<file path="config.mk">
export PLATFORM = asap7
export DESIGN_NAME = core_mem_arbiter
export DESIGN_NICKNAME = d
export VERILOG_FILES = /design/src/rtl/core_mem_arbiter_pkg.sv /design/src/rtl/core_mem_arbiter.sv
export SDC_FILE = /design/constraint.sdc
export NUM_CORES = 1
export LEC_CHECK = 0
export BUFFER_PORTS_ARGS = -buffer_cell BUFx2_ASAP7_75t_R
export CAP_MARGIN = 25
export CORE_AREA = 1 1 14.3 14.5
export CORNER = TC
export DETAILED_ROUTE_END_ITERATION = 8
export DIE_AREA = 0 0 15.3 15.5
export PLACE_DENSITY = 0.63
export SYNTH_ARGS = -nofsm -noshare
export SYNTH_HDL_FRONTEND = slang
export SYNTH_SLANG_ARGS = --single-unit
</file>
<file path="constraint.sdc">
# times in ps, capacitances in fF
create_clock -name g_clk -period 212 [get_ports g_clk]
set_clock_uncertainty 5 [all_clocks]
set_input_delay 0 -clock g_clk [delete_from_list [all_inputs] [get_ports g_clk]]
set_output_delay 0 -clock g_clk [all_outputs]
set_load 0.5 [all_outputs]
</file>
<file path="src/rtl/core_mem_arbiter_pkg.sv">
`default_nettype none
// ============================================================================
//  Module   : core_mem_arbiter_pkg
//  Purpose  : Shared core bus definitions (address/data/strobe range tops)
//             and the arbiter's state and response-owner encodings.
//  Contents : MEM_ADDR_R, MEM_DATA_R, MEM_STRB_R  - MSB index of each field
//             arb_state_t                         - ARB_IDLE/HOLD_I/HOLD_D
//             arb_owner_t                         - ARB_OWN_I/ARB_OWN_D
//  Revision : 1.0 - initial release
// ============================================================================
package core_mem_arbiter_pkg;

   // Bus field ranges shared across the core (fields are [X_R:0]).
   localparam int MEM_ADDR_R = 31;
   localparam int MEM_DATA_R = 63;
   localparam int MEM_STRB_R = 7;

   typedef enum logic [1:0] {
      ARB_IDLE   = 2'd0,
      ARB_HOLD_I = 2'd1,
      ARB_HOLD_D = 2'd2
   } arb_state_t;

   typedef enum logic {
      ARB_OWN_I = 1'b0,
      ARB_OWN_D = 1'b1
   } arb_owner_t;

endpackage
`default_nettype wire

</file>
<file path="src/rtl/core_mem_arbiter.sv">
`default_nettype none
// ============================================================================
//  Module   : core_mem_arbiter
//  Purpose  : Two-requester arbiter sharing one memory port between the
//             instruction fetch (imem, read-only) and the LSU (dmem).
//             dmem wins contention unless imem has lost STARVE_LIMIT
//             consecutive cycles. A presented but ungranted request keeps
//             the port until granted or withdrawn. Responses (err) are
//             routed one cycle after acceptance to the accepting owner.
//  Ports    : g_clk, g_resetn                 - clock, async active-low reset
//             imem_req/addr -> gnt/err/rdata  - fetch requester
//             dmem_req/addr/wen/strb/wdata -> gnt/err/rdata - LSU requester
//             mem_req/addr/wen/strb/wdata <- mem_gnt/err/rdata - shared port
//  Revision : 1.0 - initial release
// ============================================================================
module core_mem_arbiter
   import core_mem_arbiter_pkg::*;
#(
   parameter int STARVE_LIMIT = 4
) (
   input  logic                  g_clk,
   input  logic                  g_resetn,
   // Instruction fetch
   input  logic                  imem_req,
   input  logic [MEM_ADDR_R:0]   imem_addr,
   output logic                  imem_gnt,
   output logic                  imem_err,
   output logic [MEM_DATA_R:0]   imem_rdata,
   // LSU
   input  logic                  dmem_req,
   input  logic [MEM_ADDR_R:0]   dmem_addr,
   input  logic                  dmem_wen,
   input  logic [MEM_STRB_R:0]   dmem_strb,
   input  logic [MEM_DATA_R:0]   dmem_wdata,
   output logic                  dmem_gnt,
   output logic                  dmem_err,
   output logic [MEM_DATA_R:0]   dmem_rdata,
   // Shared memory port
   output logic                  mem_req,
   output logic [MEM_ADDR_R:0]   mem_addr,
   output logic                  mem_wen,
   output logic [MEM_STRB_R:0]   mem_strb,
   output logic [MEM_DATA_R:0]   mem_wdata,
   input  logic                  mem_gnt,
   input  logic                  mem_err,
   input  logic [MEM_DATA_R:0]   mem_rdata
);

   localparam int                     STARVE_W   = $clog2(STARVE_LIMIT + 1);
   localparam logic [STARVE_W-1:0]    STARVE_MAX = STARVE_W'(STARVE_LIMIT);

   arb_state_t            state;
   arb_state_t            state_nxt;
   logic                  sel_i;
   logic                  sel_d;
   logic [STARVE_W-1:0]   starve_cnt;
   logic                  rsp_pending;
   arb_owner_t            rsp_owner;
   logic                  accept;

   // ------------------------------------------------------------------------
   // State register
   // ------------------------------------------------------------------------
   always_ff @(posedge g_clk or negedge g_resetn) begin
      if (!g_resetn) begin
         state <= ARB_IDLE;
      end else begin
         state <= state_nxt;
      end
   end

   // ------------------------------------------------------------------------
   // Owner selection and next state
   // ------------------------------------------------------------------------
   always_comb begin
      sel_i     = 1'b0;
      sel_d     = 1'b0;
      state_nxt = ARB_IDLE;
      case (state)
         ARB_HOLD_I: begin
            sel_i = 1'b1;
            // Leave on grant, or if the requester withdraws (no grant given).
            state_nxt = (mem_gnt || !imem_req) ? ARB_IDLE : ARB_HOLD_I;
         end
         ARB_HOLD_D: begin
            sel_d = 1'b1;
            state_nxt = (mem_gnt || !dmem_req) ? ARB_IDLE : ARB_HOLD_D;
         end
         default: begin
            if (dmem_req && imem_req) begin
               if (starve_cnt == STARVE_MAX) begin
                  sel_i = 1'b1;
               end else begin
                  sel_d = 1'b1;
               end
            end else if (dmem_req) begin
               sel_d = 1'b1;
            end else if (imem_req) begin
               sel_i = 1'b1;
            end
            // In IDLE a selection implies the selected side is requesting.
            if (sel_i && !mem_gnt) begin
               state_nxt = ARB_HOLD_I;
            end else if (sel_d && !mem_gnt) begin
               state_nxt = ARB_HOLD_D;
            end
         end
      endcase
   end

   // ------------------------------------------------------------------------
   // Request path: zero-latency combinational mux of the selected payload
   // ------------------------------------------------------------------------
   always_comb begin
      mem_req   = 1'b0;
      mem_addr  = '0;
      mem_wen   = 1'b0;
      mem_strb  = '0;
      mem_wdata = '0;
      if (sel_i) begin
         // Fetches are always full-width reads.
         mem_req   = imem_req;
         mem_addr  = imem_addr;
         mem_strb  = '1;
      end else if (sel_d) begin
         mem_req   = dmem_req;
         mem_addr  = dmem_addr;
         mem_wen   = dmem_wen;
         mem_strb  = dmem_strb;
         mem_wdata = dmem_wdata;
      end
   end

   assign imem_gnt = mem_gnt && sel_i && imem_req;
   assign dmem_gnt = mem_gnt && sel_d && dmem_req;
   assign accept   = imem_gnt || dmem_gnt;

   // ------------------------------------------------------------------------
   // Response routing: remember who was accepted last cycle
   // ------------------------------------------------------------------------
   always_ff @(posedge g_clk or negedge g_resetn) begin
      if (!g_resetn) begin
         rsp_pending <= 1'b0;
         rsp_owner   <= ARB_OWN_D;
      end else begin
         rsp_pending <= accept;
         if (accept) begin
            rsp_owner <= sel_i ? ARB_OWN_I : ARB_OWN_D;
         end
      end
   end

   assign imem_err   = mem_err && rsp_pending && (rsp_owner == ARB_OWN_I);
   assign dmem_err   = mem_err && rsp_pending && (rsp_owner == ARB_OWN_D);
   assign imem_rdata = mem_rdata;
   assign dmem_rdata = mem_rdata;

   // ------------------------------------------------------------------------
   // Fetch starvation counter (saturating)
   // ------------------------------------------------------------------------
   always_ff @(posedge g_clk or negedge g_resetn) begin
      if (!g_resetn) begin
         starve_cnt <= '0;
      end else if (!imem_req || imem_gnt) begin
         starve_cnt <= '0;
      end else if (starve_cnt != STARVE_MAX) begin
         starve_cnt <= starve_cnt + STARVE_W'(1);
      end
   end

endmodule
`default_nettype wire

</file>
Word level (Yosys, flattened, before mapping)
Cells that the tools add are included.

storage, ports and cells
  register bits = 7
  bits of input ports = 207
  output and inout bits = 238
  logic and storage cells = 58

cells by class
  add/sub/neg operators = 1
  eq/ne operators = 4
  mux-type cells = 29
  bitwise logic cells = 1
  reduce and logical (&&, ||, !) cells = 19

operator list
  kind                 count
  $mux 64              2
  $mux 32              2
  $mux 8               2
  $mux 1               15
  $logic_and 1x1->1    10
  $mux 2               3
  $mux 3               2
  $logic_or 1x1->1     4
  $pmux 1 s2           2
  $pmux 2 s2           1
  $add 3x1->3 const B  1
  $eq 3x3->1 const B   1
  $logic_not 1->1      3
  $ne 3x3->1 const B   1
  $eq 2x1->1 const B   1
  $eq 2x2->1 const B   1
  $reduce_bool 2->1    1
  $reduce_or 2->1      1
  $not 1->1            1

Longest topological paths before layout
Gate-level depths: netlist of run 1.

  depth after elaboration = 9
  gate-level depth with buffers = 6
  gate-level depth less buffers = 4

Least setup slack after synthesis of run 1
Ideal clock, no wire load.

  path kind = register to register
  from = register starve_cnt[1]
  to = register state[0]
  library setup time = 24.2 ps
  data arrival time = 205.3 ps
  required time = 182.8 ps
  setup slack = -22.5 ps
  cell stages (with the launch flop) = 6
  buffers on the path = 1
  clock period less this slack = 234.5 ps
  cell sequence = DFFASRHQNx1 INVx1 OR3x2 AO21x2 BUFx2 NOR3x1

on the way
  cells in the longest elaborated chain, start to end = 7

RTL lines
  item                    RTL line                 text
  start, declared         core_mem_arbiter.sv:56   logic [STARVE_W-1:0] starve_cnt;
  start signal, assigned  core_mem_arbiter.sv:167  starve_cnt <= starve_cnt + STARVE_W'(1);
  $eq 3x3->1              core_mem_arbiter.sv:91   if (starve_cnt == STARVE_MAX) begin
  $mux 1                  core_mem_arbiter.sv:91
  $mux 1                  core_mem_arbiter.sv:90   if (dmem_req && imem_req) begin
  $mux 1                  core_mem_arbiter.sv:79   case (state)
  $logic_and 1x1->1       core_mem_arbiter.sv:102  if (sel_i && !mem_gnt) begin
  $mux 2                  core_mem_arbiter.sv:102
  $pmux 2 s2              core_mem_arbiter.sv:79
  via state_nxt[0]        core_mem_arbiter.sv:53   arb_state_t state_nxt;
  end signal, assigned    core_mem_arbiter.sv:68   state <= state_nxt;
  end, declared           core_mem_arbiter.sv:52   arb_state_t state;

The timed path passes the listed nets, and every way through them passes these cells. The select of a mux whose other input is x is not followed.
A chain may end at the register's enable or synchronous reset.

Worst setup path in the final report of run 1
  from = register state[0]
  to = output mem_addr[28]

on the way
  cells in the longest elaborated chain, start to end = 4
  elaborated cells between the ends (all ways) = 6
  classes of those cells = eq/ne (2); mux (4)

RTL lines
  item                                             RTL line                 text
  $eq 2x2->1 / $eq 2x1->1 (equally long branches)  core_mem_arbiter.sv:79
  $pmux 1 s2                                       core_mem_arbiter.sv:79
  $mux 32                                          core_mem_arbiter.sv:125  end else if (sel_d) begin
  $mux 32 (*)                                      core_mem_arbiter.sv:120  if (sel_i) begin
  end, declared                                    core_mem_arbiter.sv:40   output logic [MEM_ADDR_R:0] mem_addr,

Mark *: on every way between the ends. The rest lies on a longest branch, timed or not.

==> results of run 1 <==
## synth_stat cells
cell type / number
OR3x2: 1
BUFx3: 4
OA211x2: 1
INVx2: 1
NOR2x1: 1
AND2x4: 1
AND3x1: 2
AO21x1: 2
MAJx2: 1
NOR3x1: 1
BUFx4f: 1
AOI211x1: 2
NAND2x1: 2
AOI21x1: 1
TIEHIx1: 1
BUFx2: 156
OR3x1: 2
XNOR2x2: 1
AO32x1: 32
AO221x1: 40
OA22x2: 1
OA21x2: 70
INVx3: 1
BUFx6f: 5
AO21x2: 1
AND2x2: 42
INVx1: 7
AOI221x1: 1
DFFASRHQNx1: 7
## cell type report
type	count	area, sq um	area share, %
inverters	9	0.452	0.787
tie cells	7	0.306	0.533
clock buffers	4	0.379	0.660
flip-flops and latches	7	2.65	4.62
multi-input cells	205	22.9	39.9
well taps	98	2.86	4.98
repair buffers	350	27.8	48.5
## repair_timing
action	in CTS	in global routing
hold buffers	73	0
setup buffers	0	1
hold endpoints to repair	141	0
pin swaps	14	14
cloned	0	2
setup endpoints to repair	114	114
gates resized for setup	57	9
## per-layer routing
layer	vias to the layer above	routed length [um]	part of all wire [%]
M1	1676	-	-
M7	-	0	0
M2	2186	482	29
M3	583	686	42
M6	0	0	0
M5	0	172	10
M4	244	301	18
## sequential cells by signal (all words and copies together) (netlist names)
name,count
state,2
starve_cnt,3
rsp_pending,1
rsp_owner,1
## worst paths after layout
check / end / startpoint
max: mem_addr[28] / state[0]
min: rsp_owner / imem_req
max reg2reg: starve_cnt[2] / state[1]
min reg2reg: rsp_owner / rsp_owner
max in group asynchronous: rsp_owner / g_resetn
min in group asynchronous: state[1] / g_resetn
## per-stage QoR
| stage | setup WS (ps) | cell area (sq um) |
|---|---|---|
| after floorplan | -17.3 | 38.9 |
| after global placement | -28.5 | 50.0 |
| after detailed placement | -29.6 | 50.0 |
| after CTS | -79.2 | 56.8 |
| after global routing | -86.5 | 57.4 |
| final | -79.3 | 57.4 |
## power by group
group	switching [uW]	total, uW	internal (uW)	leakage (uW)
Sequential	2.48	35.5	33.1	0.00114
Clock	14.6	44.4	29.8	0.000426
Combinational	137	365	227	0.0477
## kinds of logic after synthesis
group | after synthesis
AO/OA/AOI/OAI | 151
XOR/XNOR | 1
adder cells (fa/ha/maj) | 1
buffers and inverters | 175
flip-flops | 7
other | 1
AND/OR/NAND/NOR | 52
## worst max-delay path, delay by kind of cell (launching register included)
family | cells | cell delay [ps]
and+or+nand+nor | 1 | 13
AOI/OAI and AO/OA | 2 | 70
DFF | 1 | 73
buffers and inverters | 3 | 68
==> results.ini, run 1 <==
[outcome]
outcome=finished, violations left
violations=setup timing

[worst_setup_path]
critPathKind=flop to output port
cp_cell_sequence=INVx1, NAND2x1, BUFx6f, AO32x1, AO221x1, BUFx2
max_stage_delay_ps=73
critPathArrivalTime_ps=286
cp.required_ps=207
rrSetupSlack_ps=-23
end_kind=output port
slowest_stage=DFFASRHQNx1
start_kind=flop
worst-path-max-fanout=32
r2r_cells=6

[yosys]
yosys_warnings=1
synth_xor_area_share_pct=0.415
synth_cell_types=29
synth_top_area_share_pct=29.5
syn_avg_cell_area_sq_um=0.0995
netlist_top_cells_area=BUFx2, OA21x2, AO221x1
synthCells=388
yosys.area_share.simple_pct=12.2
synth_area_sq_um=38.6
ys_seq_area_share_pct=6.87
synth_fa_ha_area_share_pct=0.340
synth_comb_area_leader=compound AO/OA/AOI/OAI gates
synth_seq_cells=7
synth_compound_area_share_pct=46.4
yosys.area.top_type=BUFx2

[route]
routed-via-count=4689
viasPerCell=6.90
wl_per_cell_um=2.41
wirelength_um=1640
route.detailed.drc=0
drt_iter0_drc=138
first_pass_iters=4
antenna_left=0

[floorplan]
die_y_um=15.5
design.die.area_sq_um=237
rows=49
ios=445
start_util_pct=22.1
core_sq_um=175
die_w_um=15.3

[placed_design]
gp_congestion=0.564
dpl.cell_count=600
port_buffers=252
dp_hpwl_um=1150

[grt]
grt_pass1_vias=4562
grt-busiest-layer=M3
gr-usage-m2_pct=13.7
use_m3_pct=14.5
track_usage_pct=7.63
grt_pass1_wl_um=2360
grt_max_degree=33
overflow=0
grt_use_m4_pct=4.73

[timing]
finalHoldViolCount=0
period_needed_ps=291
finalSetupViolCount=113
setup_tns_ps=-8042
rsz0062_at_grt=yes
post-route-period-util_pct=137
maxSlewHeadroom_pct=73.5
worst_pin_slew_ps=84.8
fmax_mhz=3430
hold_ws_ps=5.96
drv_slew=0
setup_ws_ps=-79.3

[cells_and_area]
diodes=0
layout_commonest_cell=BUFx2
areaGrowthSynthToFinish_pct=48.7
n_fill_cell=807
final_cells=680
post-route-util_pct=32.8
drive_above_1_share_pct=81.8
final_cell_mix=BUFx2, OA21x2, BUFx3
nNetsFinal=790

[clocking]
clock_latency_ps=46
clock-sinks=7
numCtsBuffers=3
cts_tree=built
clk_pin_slew_ps=13
clock_path_buffers=2
htreeDepth=1
root_buffer=BUFx4

[hold_path]
hold_depth=4
hold_class=input pin to flop

[power_and_ir_drop]
ir_worst_vdd_mv=1.93
power_density_nw_per_um2=7750
p_leak_uw=0.0493
power_uw=445

[run]
drv_cap=0

(Power assumes the default switching activity.)
==> run 2, diff against run 1 <==
- CORE_AREA: 1 1 14.3 14.5 -> 1 1 14.5 14.7
- DIE_AREA: 0 0 15.3 15.5 -> 0 0 15.5 15.7
- PLACE_DENSITY: 0.63 -> 0.59
- clock period: 212 -> 290 ps (I/O delays scaled with it)
==> results.ini, run 2 (synthesized netlist as in run 1, its figures left out) <==
[outcome]
outcome=finished, violations left
violations=setup timing

[timing]
finalSetupViolCount=96  ; -15%
maxSlewHeadroom_pct=68.2  ; -5.4 points
finalHoldViolCount=0  ; unchanged
post-route-period-util_pct=106
setup_ws_ps=-17.1  ; +62.2 ps
setup_tns_ps=-991  ; +7051 ps
fmax_mhz=3260
rsz0062_at_grt=yes
hold_ws_ps=3.88  ; -2.08 ps
drv_slew=0  ; unchanged
worst_pin_slew_ps=102  ; +17.1 ps
period_needed_ps=307

[grt]
grt_max_degree=68  ; +110%
grt_pass1_vias=4483  ; -1.7%
grt_pass1_wl_um=2450  ; +4.1%
overflow=0  ; unchanged
track_usage_pct=7.80  ; +0.18 points

[route]
routed-via-count=4776  ; +1.9%
first_pass_iters=4  ; unchanged
viasPerCell=6.98  ; +1.3%
drt_iter0_drc=152  ; +10%
route.detailed.drc=0  ; unchanged
wirelength_um=1790  ; +8.8%
antenna_left=0  ; unchanged
m4_length_um=269  ; -11%
dr_wl_m3_um=783  ; +14%
wl_m2_um=589  ; +22%
wl_per_cell_um=2.61  ; +8.2%

[cells_and_area]
largest_register_ffs=3  ; unchanged
regArea_sq_um=2.65  ; unchanged
multi_input_area_sq_um=22.9  ; +0.13%
areaGrowthSynthToFinish_pct=52.0
n_fill_cell=889  ; +10%
reg.largest.list=starve_cnt x3, state x2
final_cell_mix=BUFx2, BUFx3, OA21x2
drive_above_1_share_pct=81.7  ; -0.11 points
regMostFlops=starve_cnt
nNetsFinal=792  ; +0.25%
diodes=0  ; unchanged
layout_commonest_cell=BUFx2

[clocking]
root_buffer=BUFx4
clock_latency_ps=46  ; about the same
htreeDepth=1  ; unchanged
clock_path_buffers=2  ; unchanged
numCtsBuffers=3  ; unchanged
clock-sinks=7  ; unchanged
clk_pin_slew_ps=12  ; about the same
cts_tree=built

[worst_setup_path]
critPathArrivalTime_ps=302  ; +16 ps
rrSetupSlack_ps=4  ; +26 ps
critPathKind=flop to output port
r2r_cells=9  ; +3
timing.rr.start=starve_cnt[0]
worst-path-max-fanout=14  ; -56%
end_kind=output port
reg2reg_to=state[0]
start_kind=flop
cp.required_ps=285  ; +78 ps

[floorplan]
start_util_pct=21.3  ; -0.79 points
rows=50  ; +2.0%
die_w_um=15.5  ; +1.3%
design.die.area_sq_um=243  ; +2.6%
ios=445  ; unchanged
core_sq_um=182  ; +3.7%
die_y_um=15.7  ; +1.3%

[run]
drv_cap=0  ; unchanged

[hold_path]
worstHoldStart=imem_req
hold_depth=4  ; unchanged
holdPathEnd=rsp_owner
hold_class=input pin to flop

[power_and_ir_drop]
power_density_nw_per_um2=5820  ; -25%
ir_worst_vdd_mv=1.67  ; -13%
p_leak_uw=0.0518  ; +5.1%

[placed_design]
port_buffers=252  ; unchanged
dp_hpwl_um=1230  ; +6.8%
gp_congestion=0.594  ; +5.3%

==> run 2: cell types whose count changed in the layout (fill, tap and decap cells not counted), sizes merged <==
cell  delta
BUF      +2
==> run 2: where the power goes <==
part	internal (uW)	total [uW]	switching, uW
clock	21.8	32.2	10.4
sequential	24.2	26.0	1.87
combinational	179	283	104
total	225	342	116
==> run 2: worst max-delay path: stages, from the launching register on <==
cell	delay (ps)
DFFASRHQNx1	66
INVx2	14
OR3x2	41
AO21x2	32
BUFx6f	25
BUFx12f	22
AO221x1	33
BUFx3	19
==> run 2: final cells by class <==
class | count | area share (%)
Tie cell | 7 | 0.522
Clock buffer | 4 | 0.646
Sequential cell | 7 | 4.52
Tap cell | 100 | 4.97
Multi-Input combinational cell | 205 | 39.1
Timing Repair Buffer | 352 | 49.5
Inverter | 9 | 0.746
==> run 2: routing by layer <==
metal  vias up  track usage [%]  part of all wire (%)
M6           0                0                     0
M5           0             3.23                   8.1
M3         603             15.0                    44
M7           -                0                     0
M1        1680                -                     -
M2        2257             15.6                    33
M4         236             4.36                    15
==> run 2: stage by stage <==
stage                     std cells  worst slack (ps)  utilization (%)  total power (uW)  area, sq um
after floorplan                 394              55.5                -               181         38.9
after global placement          591              32.4             26.8               249         48.7
after detailed placement        591              30.8             26.8               249         48.7
after CTS                       672             -11.1             31.0               321         56.4
after global routing            684             -27.6             32.3               356         58.7
final                           684             -17.1             32.3               342         58.7
==> run 2: worst max-delay path by stage <==
stage          slack (ps)           from  depth (start not counted)      endpoint
3_3_place_gp           32       state[1]                          6  mem_addr[19]
3_5_place_dp           31  starve_cnt[1]                          6   mem_strb[5]
4_1_cts               -11  starve_cnt[0]                          6  mem_addr[19]
6_report              -17  starve_cnt[0]                          7   mem_strb[5]
2_1_floorplan          56  starve_cnt[1]                          5      state[0]
5_1_grt               -28  starve_cnt[0]                          7  mem_addr[22]
==> run 2: what timing repair did <==
| item | in CTS | in global routing |
|---|---|---|
| gates resized for setup | 85 | 43 |
| hold buffers | 74 | 0 |
| hold endpoints to repair | 141 | 0 |
| cloned | 0 | 4 |
| setup buffers | 3 | 8 |
| endpoints found under the setup margin | 106 | 106 |
| pin swaps | 2 | 5 |
==> run 3, diff against run 2 <==
- BUFFER_PORTS_ARGS: -buffer_cell BUFx2_ASAP7_75t_R -> -buffer_cell BUFx3_ASAP7_75t_R
- RECOVER_POWER: unset -> 50
==> results.ini, run 3 (synthesized netlist as in run 1, its figures left out) <==
[route]
wirelength_um=1780  ; -0.39%
wl_per_cell_um=2.62  ; +0.34%
drt_iter0_drc=166  ; +9.2%
routed-via-count=4878  ; +2.1%
first_pass_iters=4  ; unchanged
dr_wl_m3_um=790  ; +0.89%
antenna_left=0  ; unchanged
m4_length_um=263  ; -2.2%
routed.top_layer=M5
viasPerCell=7.18  ; +2.9%
route.detailed.drc=0  ; unchanged
wl_m2_um=581  ; -1.4%

[worst_setup_path]
critPathKind=flop to output port
path_delay_family=compound AO/OA/AOI/OAI gates
critPathArrivalTime_ps=298  ; -4 ps
path_buf_inv=3  ; -1
max_stage_delay_ps=62  ; -4 ps
slowest_stage=DFFASRHQNx1
end_kind=output port
start_kind=flop
cp_cell_sequence=INVx2, OR3x2, BUFx12f, AO32x1, AO221x1, BUFx3
cp.required_ps=285  ; about the same
worst-path-max-fanout=33  ; +19

[timing]
rsz0062_at_grt=yes
finalSetupViolCount=25  ; -74%
finalHoldViolCount=0  ; unchanged
drv_slew=0  ; unchanged
setup_ws_ps=-13.1  ; +3.95 ps
worst_pin_slew_ps=119  ; +17.4 ps
fmax_mhz=3300  ; +1.3%
period_needed_ps=303  ; -3.95 ps
post-route-period-util_pct=105  ; -1.4 points
maxSlewHeadroom_pct=62.7  ; -5.4 points

[grt]
overflow=0  ; unchanged
grt_pass1_wl_um=2510  ; +2.2%
grt_max_degree=46  ; -32%
track_usage_pct=7.87  ; +0.068 points
grt_pass1_vias=4748  ; +5.9%

[clocking]
cts_tree=built
htreeDepth=1  ; unchanged
clock_path_buffers=2  ; unchanged
numCtsBuffers=3  ; unchanged
clock-sinks=7  ; unchanged
clock_latency_ps=46  ; about the same
clk_pin_slew_ps=13  ; about the same
root_buffer=BUFx4

[hold_path]
hold_class=input pin to async pin

[cells_and_area]
nNetsFinal=787  ; -0.63%
diodes=0  ; unchanged
areaGrowthSynthToFinish_pct=55.4
largest_register_ffs=3  ; unchanged
layout_commonest_cell=BUFx3
reg.largest.list=starve_cnt x3, state x2
fin_area_sq_um=60.0  ; +2.3%
final_cell_mix=BUFx3, BUFx2, OA21x2
drive_above_1_share_pct=81.5  ; -0.16 points
regMostFlops=starve_cnt

[placed_design]
dp_slack_ps=27.6  ; -3.20 ps
port_buffers=252  ; unchanged
dp_hpwl_um=1250  ; +2.1%
gp_congestion=0.560  ; -5.7%
place_area_sq_um=52.3  ; +7.2%

[floorplan]
die_w_um=15.5  ; unchanged
die_y_um=15.7  ; unchanged
core_sq_um=182  ; unchanged
design.die.area_sq_um=243  ; unchanged
ios=445  ; unchanged
rows=50  ; unchanged
start_util_pct=21.3  ; unchanged

[power_and_ir_drop]
p_leak_uw=0.0558  ; +7.8%
ir_worst_vdd_mv=1.22  ; -27%
power_density_nw_per_um2=5780  ; -0.65%

[outcome]
outcome=finished, violations left
violations=setup timing

[run]
drv_cap=0  ; unchanged

-- run 3: per-layer routing --
metal / vias to the layer above / track usage, %
M1: 1671 / -
M4: 240 / 4.23
M5: 0 / 3.34
M3: 611 / 15.2
M2: 2356 / 15.7
M7: - / 0
M6: 0 / 0
-- run 3: stage by stage --
| step | setup TNS (ps) | hold WS [ps] | utilization, % | cells | power, uW |
|---|---|---|---|---|---|
| floorplan | 0 | -31.7 | - | 394 | 181 |
| global placement | 0 | -8.93 | 28.8 | 590 | 277 |
| CTS | -225 | 6.70 | 32.3 | 673 | 339 |
| finish | -153 | 7.06 | 33.1 | 679 | 347 |
| detailed placement | 0 | -8.52 | 28.8 | 590 | 280 |
| global route | -499 | 8.86 | 33.1 | 679 | 360 |
-- run 3: path summary, 6_finish.rpt --
path | start | endpoint | slack (ps) | depth (start not counted)
setup / recovery | starve_cnt[0] | mem_addr[23] | -13 | 6
hold / removal | g_resetn | state[0] | 7 | 5
setup reg to reg | starve_cnt[0] | state[0] | 42 | 6
hold reg to reg | rsp_owner | rsp_owner | 74 | 2
max in group asynchronous | g_resetn | rsp_owner | 244 | 5
min in group g_clk | mem_rdata[31] | dmem_rdata[31] | 10 | 1
-- run 3: timing repair --
item	in CTS	in global routing
cloned	1	3
endpoints found under the setup margin	106	97
hold buffers	75	0
setup buffers	3	3
gates resized for setup	7	16
hold endpoints to repair	142	0
pin swaps	0	14
-- run 3: cell type report --
class                           instances  area [sq um]
Tap cell                              100          2.92
Multi-Input combinational cell        206          23.1
Tie cell                                7         0.306
Fill cell                             835           122
Inverter                                9         0.437
Sequential cell                         7          2.65
Clock buffer                            4         0.379
Timing Repair Buffer                  346          30.2
-- run 3: worst register-to-register path, delay by kind of cell (launching register included) --
kind | cells | stage delay [ps]
DFF | 1 | 62
buffers and inverters | 3 | 64
AOI/OAI and AO/OA | 1 | 40
and+or+nand+nor | 2 | 61
-- run 3: power breakdown --
part | switching [uW] | total (uW) | internal (uW) | leakage [uW]
Clock | 11.0 | 32.8 | 21.8 | 0.000426
Combinational | 103 | 288 | 185 | 0.0542
Sequential | 1.76 | 25.9 | 24.2 | 0.00114
